### src/rtl/transmisor_multicarril_pkg.sv
// rtl/transmisor_multicarril_pkg.sv - symbol codes and FSM states for the multi-lane transmit front end
package transmisor_multicarril_pkg;

    localparam logic [7:0] K_COM      = 8'hBC;
    localparam logic [7:0] K_SKP      = 8'h1C;
    localparam logic [7:0] LOGIC_IDLE = 8'h00;

    typedef enum logic [1:0] {
        S_ELEC = 2'd0,
        S_DATA = 2'd1,
        S_COM  = 2'd2,
        S_SKP  = 2'd3
    } estado_t;

endpackage

### src/rtl/transmisor_multicarril_fifo.sv
// rtl/transmisor_multicarril_fifo.sv - first-word-fall-through synchronous FIFO with global enable
module fifo_sincrono #(
    parameter int WIDTH = 36,
    parameter int DEPTH = 8
) (
    input  logic                       clk,
    input  logic                       rst,
    input  logic                       enb,
    input  logic                       push,
    input  logic                       pop,
    input  logic [WIDTH-1:0]           din,
    output logic [WIDTH-1:0]           dout,
    output logic [$clog2(DEPTH+1)-1:0] count
);
    localparam int AW = $clog2(DEPTH);
    localparam int CW = $clog2(DEPTH+1);

    logic [WIDTH-1:0] mem [DEPTH];
    logic [AW-1:0]    wr_ptr;
    logic [AW-1:0]    rd_ptr;
    logic             do_push;
    logic             do_pop;

    // a full FIFO refuses a push even if the same cycle pops
    assign do_push = enb && push && (count < CW'(DEPTH));
    assign do_pop  = enb && pop && (count != '0);
    assign dout    = mem[rd_ptr];

    always_ff @(posedge clk or negedge rst) begin
        if (!rst) begin
            wr_ptr <= '0;
            rd_ptr <= '0;
            count  <= '0;
        end else begin
            if (do_push) wr_ptr <= wr_ptr + AW'(1);
            if (do_pop)  rd_ptr <= rd_ptr + AW'(1);
            if (do_push && !do_pop)
                count <= count + CW'(1);
            else if (!do_push && do_pop)
                count <= count - CW'(1);
        end
    end

    always_ff @(posedge clk) begin
        if (do_push) mem[wr_ptr] <= din;
    end

endmodule

### src/rtl/transmisor_multicarril.sv
// rtl/transmisor_multicarril.sv - multi-lane PCIe transmit front end: FIFO, lane striping, SKP insertion, electrical idle
module transmisor_multicarril
    import transmisor_multicarril_pkg::*;
#(
    parameter int LANES        = 4,
    parameter int DEPTH        = 8,
    parameter int SKP_INTERVAL = 1180,
    parameter int SKP_LEN      = 3
) (
    input  logic                       clk,
    input  logic                       rst,
    input  logic                       enb,
    input  logic [8*LANES-1:0]         dataIn,
    input  logic [LANES-1:0]           kIn,
    input  logic                       validIn,
    output logic                       readyOut,
    input  logic                       elecIdleReq,
    output logic [8*LANES-1:0]         symOut,
    output logic [LANES-1:0]           kOut,
    output logic                       TxElecIdle,
    output logic                       skpActive,
    output logic [$clog2(DEPTH+1)-1:0] fifoCount
);
    localparam int CW = $clog2(DEPTH+1);
    localparam int IW = $clog2(SKP_INTERVAL);

    estado_t            state;
    estado_t            state_nx;
    logic [IW-1:0]      int_cnt;
    logic [1:0]         skp_cnt;
    logic               skp_due;
    logic               skp_last;
    logic               fifo_empty;
    logic               push;
    logic               pop;
    logic [9*LANES-1:0] fifo_dout;
    logic [8*LANES-1:0] sym_d;
    logic [LANES-1:0]   k_d;
    logic               elec_d;
    logic               skp_d;

    assign readyOut   = enb && (fifoCount < CW'(DEPTH));
    assign push       = validIn && readyOut;
    assign fifo_empty = (fifoCount == '0);
    assign skp_due    = (int_cnt == IW'(SKP_INTERVAL-1));
    assign skp_last   = (skp_cnt == 2'(SKP_LEN-1));

    // each entry carries the K flags above the data bytes
    fifo_sincrono #(
        .WIDTH (9*LANES),
        .DEPTH (DEPTH)
    ) u_fifo (
        .clk   (clk),
        .rst   (rst),
        .enb   (enb),
        .push  (push),
        .pop   (pop),
        .din   ({kIn, dataIn}),
        .dout  (fifo_dout),
        .count (fifoCount)
    );

    always_ff @(posedge clk or negedge rst) begin
        if (!rst)
            state <= S_ELEC;
        else if (enb)
            state <= state_nx;
    end

    always_comb begin
        state_nx = state;
        case (state)
            S_ELEC: if (!elecIdleReq) state_nx = S_COM;
            S_DATA: begin
                if (skp_due)
                    state_nx = S_COM;
                else if (elecIdleReq && fifo_empty)
                    state_nx = S_ELEC;
            end
            S_COM:  state_nx = S_SKP;
            S_SKP:  if (skp_last) state_nx = S_DATA;
            default: state_nx = S_ELEC;
        endcase
    end

    // symbol chosen for this state, captured by the output register
    always_comb begin
        pop    = 1'b0;
        sym_d  = {LANES{LOGIC_IDLE}};
        k_d    = '0;
        elec_d = 1'b0;
        skp_d  = 1'b0;
        case (state)
            S_ELEC: elec_d = 1'b1;
            S_DATA: begin
                if (!skp_due && !fifo_empty) begin
                    pop   = enb;
                    sym_d = fifo_dout[8*LANES-1:0];
                    k_d   = fifo_dout[9*LANES-1:8*LANES];
                end
            end
            S_COM: begin
                sym_d = {LANES{K_COM}};
                k_d   = '1;
                skp_d = 1'b1;
            end
            S_SKP: begin
                sym_d = {LANES{K_SKP}};
                k_d   = '1;
                skp_d = 1'b1;
            end
            default: elec_d = 1'b1;
        endcase
    end

    always_ff @(posedge clk or negedge rst) begin
        if (!rst) begin
            symOut     <= '0;
            kOut       <= '0;
            TxElecIdle <= 1'b1;
            skpActive  <= 1'b0;
        end else if (enb) begin
            symOut     <= sym_d;
            kOut       <= k_d;
            TxElecIdle <= elec_d;
            skpActive  <= skp_d;
        end
    end

    // interval counter saturates so a pending SKP request stays raised until served
    always_ff @(posedge clk or negedge rst) begin
        if (!rst) begin
            int_cnt <= '0;
            skp_cnt <= '0;
        end else if (enb) begin
            case (state)
                S_ELEC: int_cnt <= '0;
                S_DATA: if (!skp_due) int_cnt <= int_cnt + IW'(1);
                S_COM:  skp_cnt <= '0;
                S_SKP: begin
                    skp_cnt <= skp_cnt + 2'd1;
                    if (skp_last) int_cnt <= '0;
                end
                default: int_cnt <= '0;
            endcase
        end
    end

endmodule

### config.mk
export PLATFORM = asap7
export DESIGN_NAME = transmisor_multicarril
export DESIGN_NICKNAME = d
export VERILOG_FILES = /design/src/rtl/transmisor_multicarril_pkg.sv /design/src/rtl/transmisor_multicarril_fifo.sv /design/src/rtl/transmisor_multicarril.sv
export SDC_FILE = /design/constraint.sdc
export NUM_CORES = 1
export LEC_CHECK = 0
export BUFFER_PORTS_ARGS = -buffer_cell BUFx2_ASAP7_75t_R
export CORE_AREA = 1 1 19.5 28.9
export CORNER = TC
export DETAILED_ROUTE_END_ITERATION = 10
export DIE_AREA = 0 0 20.5 29.9
export SLEW_MARGIN = 15
export SYNTH_ARGS = -nofsm -noshare
export SYNTH_HDL_FRONTEND = slang
export SYNTH_SLANG_ARGS = --single-unit
### constraint.sdc
# times in ps, capacitances in fF
create_clock -name clk -period 380 [get_ports clk]
set_clock_uncertainty 5 [all_clocks]
set_input_delay 57 -clock clk [delete_from_list [all_inputs] [get_ports clk]]
set_output_delay 57 -clock clk [all_outputs]
set_load 2 [all_outputs]
After elaboration in Yosys (flattened, before gate mapping). Memory sizes are Yosys's and may differ from the RTL's. Index checks and enable logic that the tools add are counted.

Bits in registers: 63. Latch bits: 0. RAM bits: 288. ROM bits: 0. Output and inout port bits: 43. Memories: 1.

Add/sub/neg operators: 6. $mul: 0. Div/mod/pow operators: 0. $lt $le $gt $ge: 1. Eq/ne operators: 9. Shift operators: 0. Muxes and demuxes: 21. Bitwise gates (word level): 0. Reduce and logical (&&, ||, !) cells: 24.

Memories: u_fifo.mem (words 8, width 36, rd ports 1, clocked after Yosys merged registers in 0, wr ports 1, RTL line transmisor_multicarril_fifo.sv:18) `logic [WIDTH-1:0] mem [DEPTH];`.

Operator list (number): $pmux 32 s3 (1); $pmux 11 s3 (1); $mux 32 (1); $mux 11 (2); $mux 4 (3); $add 11x1->11 const B (1); $eq 11x11->1 const B (1); $logic_and 1x1->1 (10); $mux 2 (4); $pmux 2 s4 (1); $pmux 4 s2 (1); $reduce_and 4->1 (2); $add 3x1->3 const B (2); $eq 2x2->1 const B (3); $mux 1 (6); $ne 2x2->1 const B (3); $add 4x1->4 const B (1); $logic_not 1->1 (4); $logic_not 4->1 (1); $lt 4x4->1 const B (1); $pmux 2 s2 (1); $reduce_bool 2->1 (2); $reduce_bool 4->1 (1); $sub 4x1->4 const B (1); other kinds (7) (7).

Logic depth before layout (Yosys ltp). Gate-level depths: netlist of the first run.

Depth after elaboration: 10. Gate-level depth with buffers: 8. Depth with buffers taken out: 6.

By module. A second synthesis of the first run with hierarchy kept.

Cell total of the unflattened synthesis: 1805. Area total of the unflattened synthesis: 243.486 µm².

Modules (own cells, without submodules): fifo_sincrono (instances 1, cells each 1549, area each 205.301 µm²); transmisor_multicarril (instances 1, cells each 256, area each 38.185 µm²).

Worst setup path before layout of the first run. No wires, ideal clock.

Path type: flip-flop to flip-flop. From: register int_cnt[6]. To: register symOut[28]. Setup time: 22.2 ps. Arrival time: 252.5 ps. Required time: 352.8 ps. Slack: 100.3 ps. Stages on the path, launching flop included: 7. Clock period less this slack: 279.7 ps. Cells stage by stage: DFFASRHQNx1 AND2x2 AND5x2 NAND2x2 AND4x2 BUFx3 AO32x1.

Longest elaborated chain between the ends: 5.

Ends and longest elaborated chain: start, declared (RTL line transmisor_multicarril.sv:29) `logic [IW-1:0] int_cnt;`; start signal, assigned (RTL line transmisor_multicarril.sv:138) `S_DATA: if (!skp_due) int_cnt <= int_cnt + IW'(1);`; $eq 11x11->1 (RTL line transmisor_multicarril.sv:45) `assign skp_due = (int_cnt == IW'(SKP_INTERVAL-1));`; $logic_not 1->1; $logic_and 1x1->1 (RTL line transmisor_multicarril.sv:96) `if (!skp_due && !fifo_empty) begin`; $mux 32 (RTL line transmisor_multicarril.sv:96); $pmux 32 s3 (RTL line transmisor_multicarril.sv:93) `case (state)`; end signal, assigned (RTL line transmisor_multicarril.sv:123) `symOut <= sym_d;`; end, declared (RTL line transmisor_multicarril.sv:18) `output logic [8*LANES-1:0] symOut,`.

Every way passes these cells. A chain may end at the register's enable or synchronous reset.

Worst setup path after layout of the first run.
From: register state[0]. To: register u_fifo.count[3].

Longest elaborated chain between the ends: 7.

Ends and longest elaborated chain: start, declared (RTL line transmisor_multicarril.sv:27) `estado_t state;`; start signal, assigned (RTL line transmisor_multicarril.sv:67) `state <= state_nx;`; $eq 2x1->1 (*) (RTL line transmisor_multicarril.sv:93); $mux 1 (*) (RTL line transmisor_multicarril.sv:93); $logic_and 1x1->1 (*) (2 in series) (RTL line transmisor_multicarril_fifo.sv:26) `assign do_pop = enb && pop && (count != '0);`; $logic_not 1->1 (RTL line transmisor_multicarril_fifo.sv:37) `if (do_push && !do_pop)`; $logic_and 1x1->1 (RTL line transmisor_multicarril_fifo.sv:37); $mux 4 / $reduce_bool 2->1 (equally long branches); end signal, assigned (RTL line transmisor_multicarril_fifo.sv:38) `count <= count + CW'(1);`; end signal, assigned (RTL line transmisor_multicarril_fifo.sv:40) `count <= count - CW'(1);`; end, declared (RTL line transmisor_multicarril_fifo.sv:13) `output logic [$clog2(DEPTH+1)-1:0] count`.

Mark *: on every way between the ends. The rest lies on a longest branch, timed or not.

==> results of run 1 <==
[placed cells by master, fill, tap and decap left out, drive strengths merged]
cell type,synthesis,final
AO221,8,8
AND5,1,1
AO32,30,30
NOR2,306,306
OR5,3,3
NAND2,160,160
XNOR2,8,8
AOI21,2,2
INV,209,210
BUF,129,192
AND3,12,12
OR3,65,65
OAI21,7,7
DFFASRHQN,63,63
OR2,5,5
AO21,324,324
OA211,141,141
OAI22,1,1
OR4,3,3
AND2,7,7
OA21,16,16
AND4,11,11
XOR2,1,1
TIEHI,1,63
DFFHQN,288,288
[routing by layer]
metal / routed length, um / part of all wire, %
M7: 0 / 0
M6: 0 / 0
M5: 74 / 1.6
M4: 313 / 6.8
M3: 2350 / 51
M2: 1850 / 40
[per-stage QoR]
| stage | hold WS [ps] | utilization, % | worst slack [ps] |
|---|---|---|---|
| finish | 5.75 | 49.0 | 54.2 |
| floorplan | 25.3 | - | 100 |
| global route | 4.24 | 49.0 | 44.5 |
| CTS | 4.23 | 49.0 | 57.8 |
| global placement | 51.4 | 47.0 | 52.9 |
| detailed placement | 52.7 | 47.0 | 52.7 |
[final cells by class]
class / instances / area (um^2)
Fill cell: 2693 / 262
Clock buffer: 32 / 7.33
Tie cell: 63 / 2.76
Inverter: 209 / 9.17
Tap cell: 206 / 6.01
Sequential cell: 351 / 108
Clock inverter: 1 / 0.102
Timing Repair Buffer: 160 / 13.5
Multi-Input combinational cell: 1111 / 105
[kinds of logic after synthesis]
logic type,after synthesis,share of synthesized area (%)
buffers and inverters,338,8.80
xor gates and xnor gates,9,0.625
DFF,351,46.2
and+or+nand+nor,573,21.9
AOI/OAI and AO/OA,529,22.4
other,1,0.0187
[power by group through the flow]
stage / logic (mW) / registers (mW) / clock network (mW)
2_1_floorplan: 2.16 / 2.52 / 0
3_3_place_gp: 2.38 / 2.57 / 0
5_1_grt: 2.54 / 2.56 / 0.804
6_report: 2.41 / 2.53 / 0.764
4_1_cts: 2.42 / 2.54 / 0.777
3_5_place_dp: 2.40 / 2.57 / 0
[timing repair]
action,in CTS,in global routing
endpoints found under the hold margin,309,0
setup buffers,0,0
resized for setup,0,0
hold buffers,38,0
[worst paths after layout]
check                                start          endpoint  slack (ps)  depth (start not counted)
worst max-delay path              state[0]   u_fifo.count[3]          54                          6
worst min-delay path                   rst        int_cnt[5]           6                          2
worst max register to register    state[0]   u_fifo.count[3]          54                          6
worst min register to register  skp_cnt[1]        skp_cnt[1]          51                          1
max in group asynchronous              rst  u_fifo.wr_ptr[2]         253                          3
min in group clk                       enb          state[1]           9                          2
[critical path, cell delays in order (launching register included)]
cell and delay (ps):
DFFASRHQNx1 92, INVx1 39, NAND2x1 46, AO21x1 37
OA21x2 32, AND3x1 26, OA211x2 26
[registers in the layout, indices dropped and copies added, names as in the netlist, 2 cells and up]
signal and flops:
u_fifo.rd_ptr 3, u_fifo.mem 288, symOut 32, kOut 4
u_fifo.count 4, int_cnt 11, skp_cnt 2, u_fifo.wr_ptr 3
state 2
==> results.yml, run 1 <==
hold_path:
  hold_class: "input port to asynchronous set/reset pin"
die:
  ios: 84
  rows: 103
  dieArea_um2: 613
  initial_core_util_pct: 45.4
  coreArea_um2: 514
  die_h_um: 29.9
  die_x_um: 20.5
synth:
  ys_seq_elements: 351
  synthFlopType: "DFFHQNx1"
  postSynthAreaPerCell_um2: 0.130
  synth.distinct_cells: 37
  syn_inst: 1801
  synthArstFlopShare_pct: 17.9
  yosys.area.top_type_share_pct: 36.0
  ys_warn_count: 1
  synthTopCellsByCount: "AO21x1 (322), NOR2x1 (303), DFFHQNx1 (288)"
  synth-seq-area-share_pct: 46.2
  synth.most_common_cell: "AO21x1"
  netlist_area_um2: 233
  yosysTopAreaCell: "DFFHQNx1"
  netlist_top_cells_area: "DFFHQNx1 (36%), AO21x1 (12%), NOR2x1 (11%), DFFASRHQNx1 (10%), OA211x2 (7.0%)"
power:
  finalPower_mw: 5.70
  sequentialPowerShare_pct: 44.4
  pwr-share-clk_pct: 13.4
  p_switching_mw: 1.89
  leakage_nw: 186
  p_per_area_nw_per_um2: 22700
  p_int_mw: 3.81
  ir_drop_v: 0.00968
  switching_share_pct: 33.2
  p_comb_share_pct: 42.2
routing:
  avgRoutedWirePerCell_um: 2.15
  wl_mm: 4.59
  drc_errors: 0
  dr.pass1.iters: 4
  dr_total_vias: 15081
  viasPerCell: 7.07
  postRouteAntennaNets: 0
  drtIter0Drc: 349
final_layout:
  drive_above_1_share_pct: 19.9
  final_cells: 2133
  antennaDiodeCount: 0
  finalNetCount: 1956
  stdcell_area_um2: 252
  area_growth_pct: 7.82
clocking:
  clkLatencyLatePin_ps: 89
  numCtsBuffers: 19
  clk_pin_slew_ps: 18
  h-tree-depth: 1
  clk_path_buf_depth: 3
  cts_tree: "done"
  clock_sink_count: 351
  root_buffer: "BUFx8"
timing:
  period_needed_ps: 326
  grt_setup_unrepaired: "false"
  clock.fmax_mhz: 3070
  finalSetupViolCount: 0
  tns_ps: 0
  period_share_pct: 85.7
  final_max_slew_viol_count: 0
  slew_headroom_pct: 41.5
  hold_viol_final: 0
  worst_slew_pin_slew_ps: 187
global_route:
  top_usage_layer: "M2"
  grt.m3_usage_pct: 19.7
  grt_pass1_vias: 13831
  grt_util_m4_pct: 1.43
  grt.overflow.total: 0
  grt_max_degree: 75
  grt_pass1_wl_mm: 7.12
  m2_usage_pct: 20.8
  grt_usage_pct: 8.98
placed_design:
  dpl-instance-area_um2: 241
  placed_cells: 2062
  routabilityCongestion: 0.555
  portBuffers: 83
  dp_hpwl_mm: 2.82
critical_path:
  endpoint_kind: "flip-flop"
  cp-start-kind: "flip-flop"
  worstPathRequired_ps: 445
  cp_max_fo: 10
  critical_path_arrival_ps: 391
  path_class: "flip-flop to flip-flop"
status:
  status: "finished, final reports clean"
flow_run:
  cap_violations: 0
No activity file was read; power rests on OpenSTA's default activity.
==> inputs of run 2 (changes only) <==
RECOVER_POWER = 50   (was not set)
SLEW_MARGIN = 20   (was 15)
==> run 2 against run 1 <==
  * Setup slack got worse by 20 ps
  * Design area shrank 0.15%
  * Global-route usage unchanged
  * Wire length stayed put
  * Power is essentially flat
  * Count of clock-buffer cells in the layout is the same
  * Clock power hardly changed
  * Fmax decreased by 5.9%
  * Non-clock buffer count unchanged
  * Sequential share of layout area grew 0.065 points
  * Cell count unchanged
  * Critical endpoint is now u_fifo.mem[3][10]
  * Largest cell class unchanged
  * Largest power group unchanged
  * Highest routed layer unchanged
==> results.yml, run 2 (same netlist as run 1, synthesis figures left out) <==
power:
  ir_drop_v: 0.00969
  leakage_nw: 185
  finalPower_mw: 5.70
  p_per_area_nw_per_um2: 22700
critical_path:
  r2r_end: "u_fifo.mem[3][10]"
  cp_max_fo: 34
  crit_start: "u_fifo.count[3]"
  endpoint: "u_fifo.mem[3][10]"
  r2r_slack_ps: 34
  ff2ff_path_depth: 7
  cp-start-kind: "flip-flop"
  endpoint_kind: "flip-flop"
  worstPathRequired_ps: 454
  path_class: "flip-flop to flip-flop"
  critical_path_arrival_ps: 420
  reg2reg_from: "u_fifo.count[3]"
global_route:
  grt_pass1_vias: 13831
  grt.overflow.total: 0
  grt_usage_pct: 8.98
  grt_max_degree: 75
  grt_pass1_wl_mm: 7.12
timing:
  grt_setup_unrepaired: "false"
  tns_ps: 0
  clock.fmax_mhz: 2890
  slew_headroom_pct: 40.6
  period_needed_ps: 346
  period_share_pct: 91.1
  finalSetupViolCount: 0
  worst_slew_pin_slew_ps: 190
  final_max_slew_viol_count: 0
  hold_viol_final: 0
  holdWs_ps: 4.87
clocking:
  h-tree-depth: 1
  clkLatencyLatePin_ps: 89
  cts_resized: 0
  clk_path_buf_depth: 3
  root_buffer: "BUFx8"
  numCtsBuffers: 19
  postCtsSetupRepairBufs: 0
  cts_tree: "done"
  clock_sink_count: 351
  clk_pin_slew_ps: 18
  hold_buffers: 38
routing:
  dr_total_vias: 15085
  dr_wl_m3_mm: 2.34
  drtIter0Drc: 360
  postRouteAntennaNets: 0
  avgRoutedWirePerCell_um: 2.15
  wl_m4_um: 323
  viasPerCell: 7.07
  wl_mm: 4.59
  wirelength_m2_mm: 1.84
  dr.pass1.iters: 4
  drc_errors: 0
die:
  coreArea_um2: 514
  initial_core_util_pct: 45.4
  die_h_um: 29.9
  die_x_um: 20.5
  dieArea_um2: 613
  ios: 84
  rows: 103
placed_design:
  portBuffers: 83
  placed_cells: 2062
  routabilityCongestion: 0.555
  dp_hpwl_mm: 2.82
final_layout:
  fill_cells: 2702
  antennaDiodeCount: 0
  top_regs: "u_fifo.mem (288), symOut (32), int_cnt (11)"
  multi_input_area_um2: 105
  regMostFlops: "u_fifo.mem"
  largest_reg_flops: 288
  area_growth_pct: 7.66
  final-seq-area_um2: 108
  final_cell_mix: "AO21x1 (323), NOR2x1 (303), DFFHQNx1 (288)"
  drive_above_1_share_pct: 19.7
  mostFrequentLayoutCell: "AO21x1"
  final_cells: 2133
  finalNetCount: 1956
hold_path:
  hold_class: "input port to asynchronous set/reset pin"
flow_run:
  cap_violations: 0
status:
  status: "finished, final reports clean"
[run 2: per-stage QoR]
stage	utilization, %	setup slack [ps]	instance area (um^2)
4_1_cts	49.0	57.8	252
2_1_floorplan	-	100	236
3_3_place_gp	47.0	52.9	241
5_1_grt	48.9	23.3	251
3_5_place_dp	47.0	52.7	241
6_report	48.9	33.9	251
[run 2: worst min-delay path by stage]
| stage | end | slack [ps] |
|---|---|---|
| detailed placement | skp_cnt[1] | 53 |
| CTS | state[1] | 4 |
| finish | int_cnt[5] | 5 |
| global placement | skp_cnt[1] | 51 |
| global route | skpActive | 4 |
| floorplan | TxElecIdle | 25 |
[run 2: cell type report]
cell class,count,share of cell area (%)
tie cells,63,1.10
repair buffers,160,5.24
well taps,206,2.39
inverters,209,3.65
clock buffers,32,2.92
multi-input cells,1111,41.7
clock inverters,1,0.0406
flip-flops and latches,351,42.9
[run 2: worst max-delay path, stage by stage (launching register included)]
cell         delay (ps)
DFFASRHQNx1          71
AND2x4               26
NAND2x1              15
OR3x1                50
NOR2x2               18
BUFx2                83
NOR2x1               28
AO21x1               27
[run 2: per-layer routing]
layer  GRT usage, %  share of wire [%]
M2             20.8                 40
M3             19.7                 51
M4             1.43                7.0
M5             1.41                1.7
M6                0                  0
M7                0                  0
[run 2: power by group]
group,total (mW),internal (mW),switching (mW)
clock network,0.764,0.398,0.366
registers,2.53,2.09,0.441
logic,2.40,1.32,1.08
total,5.70,3.81,1.89
==> inputs of run 3 (changes only) <==
ABC_AREA = 1   (was not set)
CORE_AREA = 1 1 20.7 30.7   (was 1 1 19.5 28.9)
DIE_AREA = 0 0 21.7 31.7   (was 0 0 20.5 29.9)
SYNTH_HIERARCHICAL = 1   (was not set)
SYNTH_MINIMUM_KEEP_SIZE = 0   (was not set)
==> run 3 against run 2 <==
  * Sequential power is 38% lower
  * Critical path type unchanged
  * Largest power group is now combinational cells
  * Count of clock-buffer cells in the layout down 3
  * Largest cell class is now multi-input gates
  * Wire length is 35% higher
  * Cell count rose by 17%
  * Hold slack worse by 1.1 ps
  * Non-clock buffer count increased by 64
  * Core utilization is 0.39 points higher
  * Critical endpoint is now u_fifo/count[2]
  * Via count up 24%
  * First-iteration DRC count down 12%
==> results.yml, run 3 <==
clocking:
  clk_path_buf_depth: 3
  clkLatencyLatePin_ps: 91
  numCtsBuffers: 19
  h-tree-depth: 1
  clk_pin_slew_ps: 21
  clock_sink_count: 351
  root_buffer: "BUFx8"
  cts_tree: "done"
routing:
  drtIter0Drc: 317
  dr.pass1.iters: 4
  drc_errors: 0
  dr_total_vias: 18634
  postRouteAntennaNets: 0
  avgRoutedWirePerCell_um: 2.48
  wl_mm: 6.18
  viasPerCell: 7.50
final_layout:
  largest_reg_flops: 288
  finalNetCount: 2298
  final_cell_mix: "AO21x1 (381), NAND2x1 (340), DFFHQNx1 (288)"
  antennaDiodeCount: 0
  area_growth_pct: 8.15
  final_cells: 2486
  top_regs: "u_fifo/mem (288), symOut (32), int_cnt (11)"
  mostFrequentLayoutCell: "AO21x1"
  regMostFlops: "u_fifo/mem"
  stdcell_area_um2: 285
  drive_above_1_share_pct: 16.1
die:
  die_h_um: 31.7
  ios: 84
  coreArea_um2: 578
  initial_core_util_pct: 45.6
  die_x_um: 21.7
  dieArea_um2: 688
  rows: 109
synth:
  postSynthAreaPerCell_um2: 0.125
  synth.distinct_cells: 36
  synth_compound_area_share_pct: 26.2
  synth_xor_area_share_pct: 0.426
  synthFlopType: "DFFHQNx1"
  ys_seq_elements: 351
  syn_inst: 2114
  yosysTopAreaCell: "DFFHQNx1"
  netlist_area_um2: 264
  synthTopCellsByCount: "AO21x1 (381), NAND2x1 (340), DFFHQNx1 (288)"
  synthAdderAreaFrac_pct: 0.0774
  synth-seq-area-share_pct: 40.9
  yosys.area.top_type_share_pct: 31.8
  synth.most_common_cell: "AO21x1"
  synthSimpleGateAreaFrac_pct: 22.3
  netlist_top_cells_area: "DFFHQNx1 (32%), AO21x1 (13%), NAND2x1 (11%), DFFASRHQNx1 (9.1%), OR3x1 (7.2%)"
  synth_comb_area_leader: "compound AO/OA/AOI/OAI gates"
  ys_warn_count: 33
  synthArstFlopShare_pct: 17.9
critical_path:
  cp_cell_sequence: "INVx4 -> NAND2x2 -> NOR2x1 -> NAND3x2 -> AND3x1 -> NAND2x2 -> INVx5 -> NAND2x2 -> OAI21x1 -> FAx1 -> INVx1 -> NOR3x1 -> OAI21x1 -> NAND2x1"
  reg2reg_from: "int_cnt[7]"
  crit_slowest_cell: "DFFASRHQNx1"
  cp_max_fo: 3
  cpMostUsedCell: "NAND2x2"
  worstPathRequired_ps: 440
  critical_path_arrival_ps: 429
  crit_start: "int_cnt[7]"
  critPathMaxStageDelay_ps: 74
  endpoint_kind: "flip-flop"
  cp-start-kind: "flip-flop"
  path_class: "flip-flop to flip-flop"
power:
  pwr-share-clk_pct: 18.5
  p_int_mw: 2.54
  p_switching_mw: 1.75
  ir_drop_v: 0.00634
  switching_share_pct: 40.8
  p_comb_share_pct: 44.9
  sequentialPowerShare_pct: 36.6
  p_per_area_nw_per_um2: 15000
  leakage_nw: 243
global_route:
  grt.overflow.total: 0
  grt_max_degree: 74
  grt_pass1_wl_mm: 9.45
  grt_pass1_vias: 17148
  grt_usage_pct: 10.6
placed_design:
  portBuffers: 83
  post-place-ws_ps: 9.39
  dpl-instance-area_um2: 273
  routabilityCongestion: 0.558
  placed_cells: 2377
  dp_hpwl_mm: 3.85
timing:
  slew_headroom_pct: 34.2
  tns_ps: 0
  period_needed_ps: 369
  hold_viol_final: 0
  worst_slew_pin_slew_ps: 210
  grt_setup_unrepaired: "false"
  final_max_slew_viol_count: 0
  finalSetupViolCount: 0
  setup_ws_ps: 11.3
  clock.fmax_mhz: 2710
  period_share_pct: 97.0
hold_path:
  hold_class: "input port to flip-flop"
  worstHoldStart: "dataIn[6]"
flow_run:
  cap_violations: 0
status:
  status: "finished, final reports clean"
run 3: cell type report:
type | count | area, um^2
flip-flops and latches | 351 | 108
clock buffers | 29 | 7.36
multi-input cells | 1302 | 129
repair buffers | 224 | 18.2
inverters | 295 | 13.3
well taps | 218 | 6.36
clock inverters | 4 | 0.554
fillers | 3111 | 293
tie cells | 63 | 2.76
run 3: cell families after synthesis:
logic type / count (synthesis)
AOI/OAI and AO/OA: 641
DFF: 351
buffers and inverters: 459
adders and majority gates: 1
other: 2
xor gates and xnor gates: 7
and+or+nand+nor: 653
run 3: what timing repair did:
item / 4_1_cts / 5_1_grt
endpoints found under the hold margin: 63 / 3
setup buffers: 0 / 13
hold buffers: 60 / 3
setup endpoints to repair: 0 / 1
resized for setup: 0 / 0
run 3: per-stage QoR:
step                      total power [mW]  util [%]  hold slack, ps
after global routing                  4.42      49.3          0.0535
after detailed placement              3.52      47.1            58.1
after CTS                             4.30      49.3          0.0432
final                                 4.28      49.3            3.80
after floorplan                       3.18         -            25.3
after global placement                3.51      47.1            58.1
run 3: final timing paths:
check / endpoint / slack (ps) / cells past startpoint
max: u_fifo/count[2] / 11 / 14
min reg2reg: u_fifo/mem[5][22] / 58 / 2
max in group asynchronous: symOut[12] / 228 / 4
min: u_fifo/mem[0][6] / 4 / 3
min in group asynchronous: symOut[30] / 8 / 3
max reg2reg: u_fifo/count[2] / 11 / 14
run 3: power by group through the flow:
stage / Combinational (mW) / Sequential (mW) / Clock, mW
after global routing: 2.02 / 1.58 / 0.829
after global placement: 1.90 / 1.61 / 0
after CTS: 1.93 / 1.57 / 0.800
final: 1.92 / 1.57 / 0.795
after floorplan: 1.60 / 1.58 / 0
after detailed placement: 1.91 / 1.61 / 0
run 3: critical path, delay by kind of cell (launching register included):
family / cells / cell delay [ps]
simple gates: 8 / 142
flops: 1 / 74
buf+inv: 3 / 51
fa+ha+maj: 1 / 36
compound gates: 2 / 32
run 3: routing by layer:
| metal | up-vias | global-route usage (%) | wire length [um] |
|---|---|---|---|
| M7 | - | 0 | 0 |
| M6 | 0 | 0 | 0 |
| M5 | 0 | 1.27 | 85 |
| M4 | 74 | 1.46 | 461 |
| M3 | 931 | 23.8 | 3240 |
| M2 | 10480 | 24.7 | 2390 |
| M1 | 7149 | - | - |
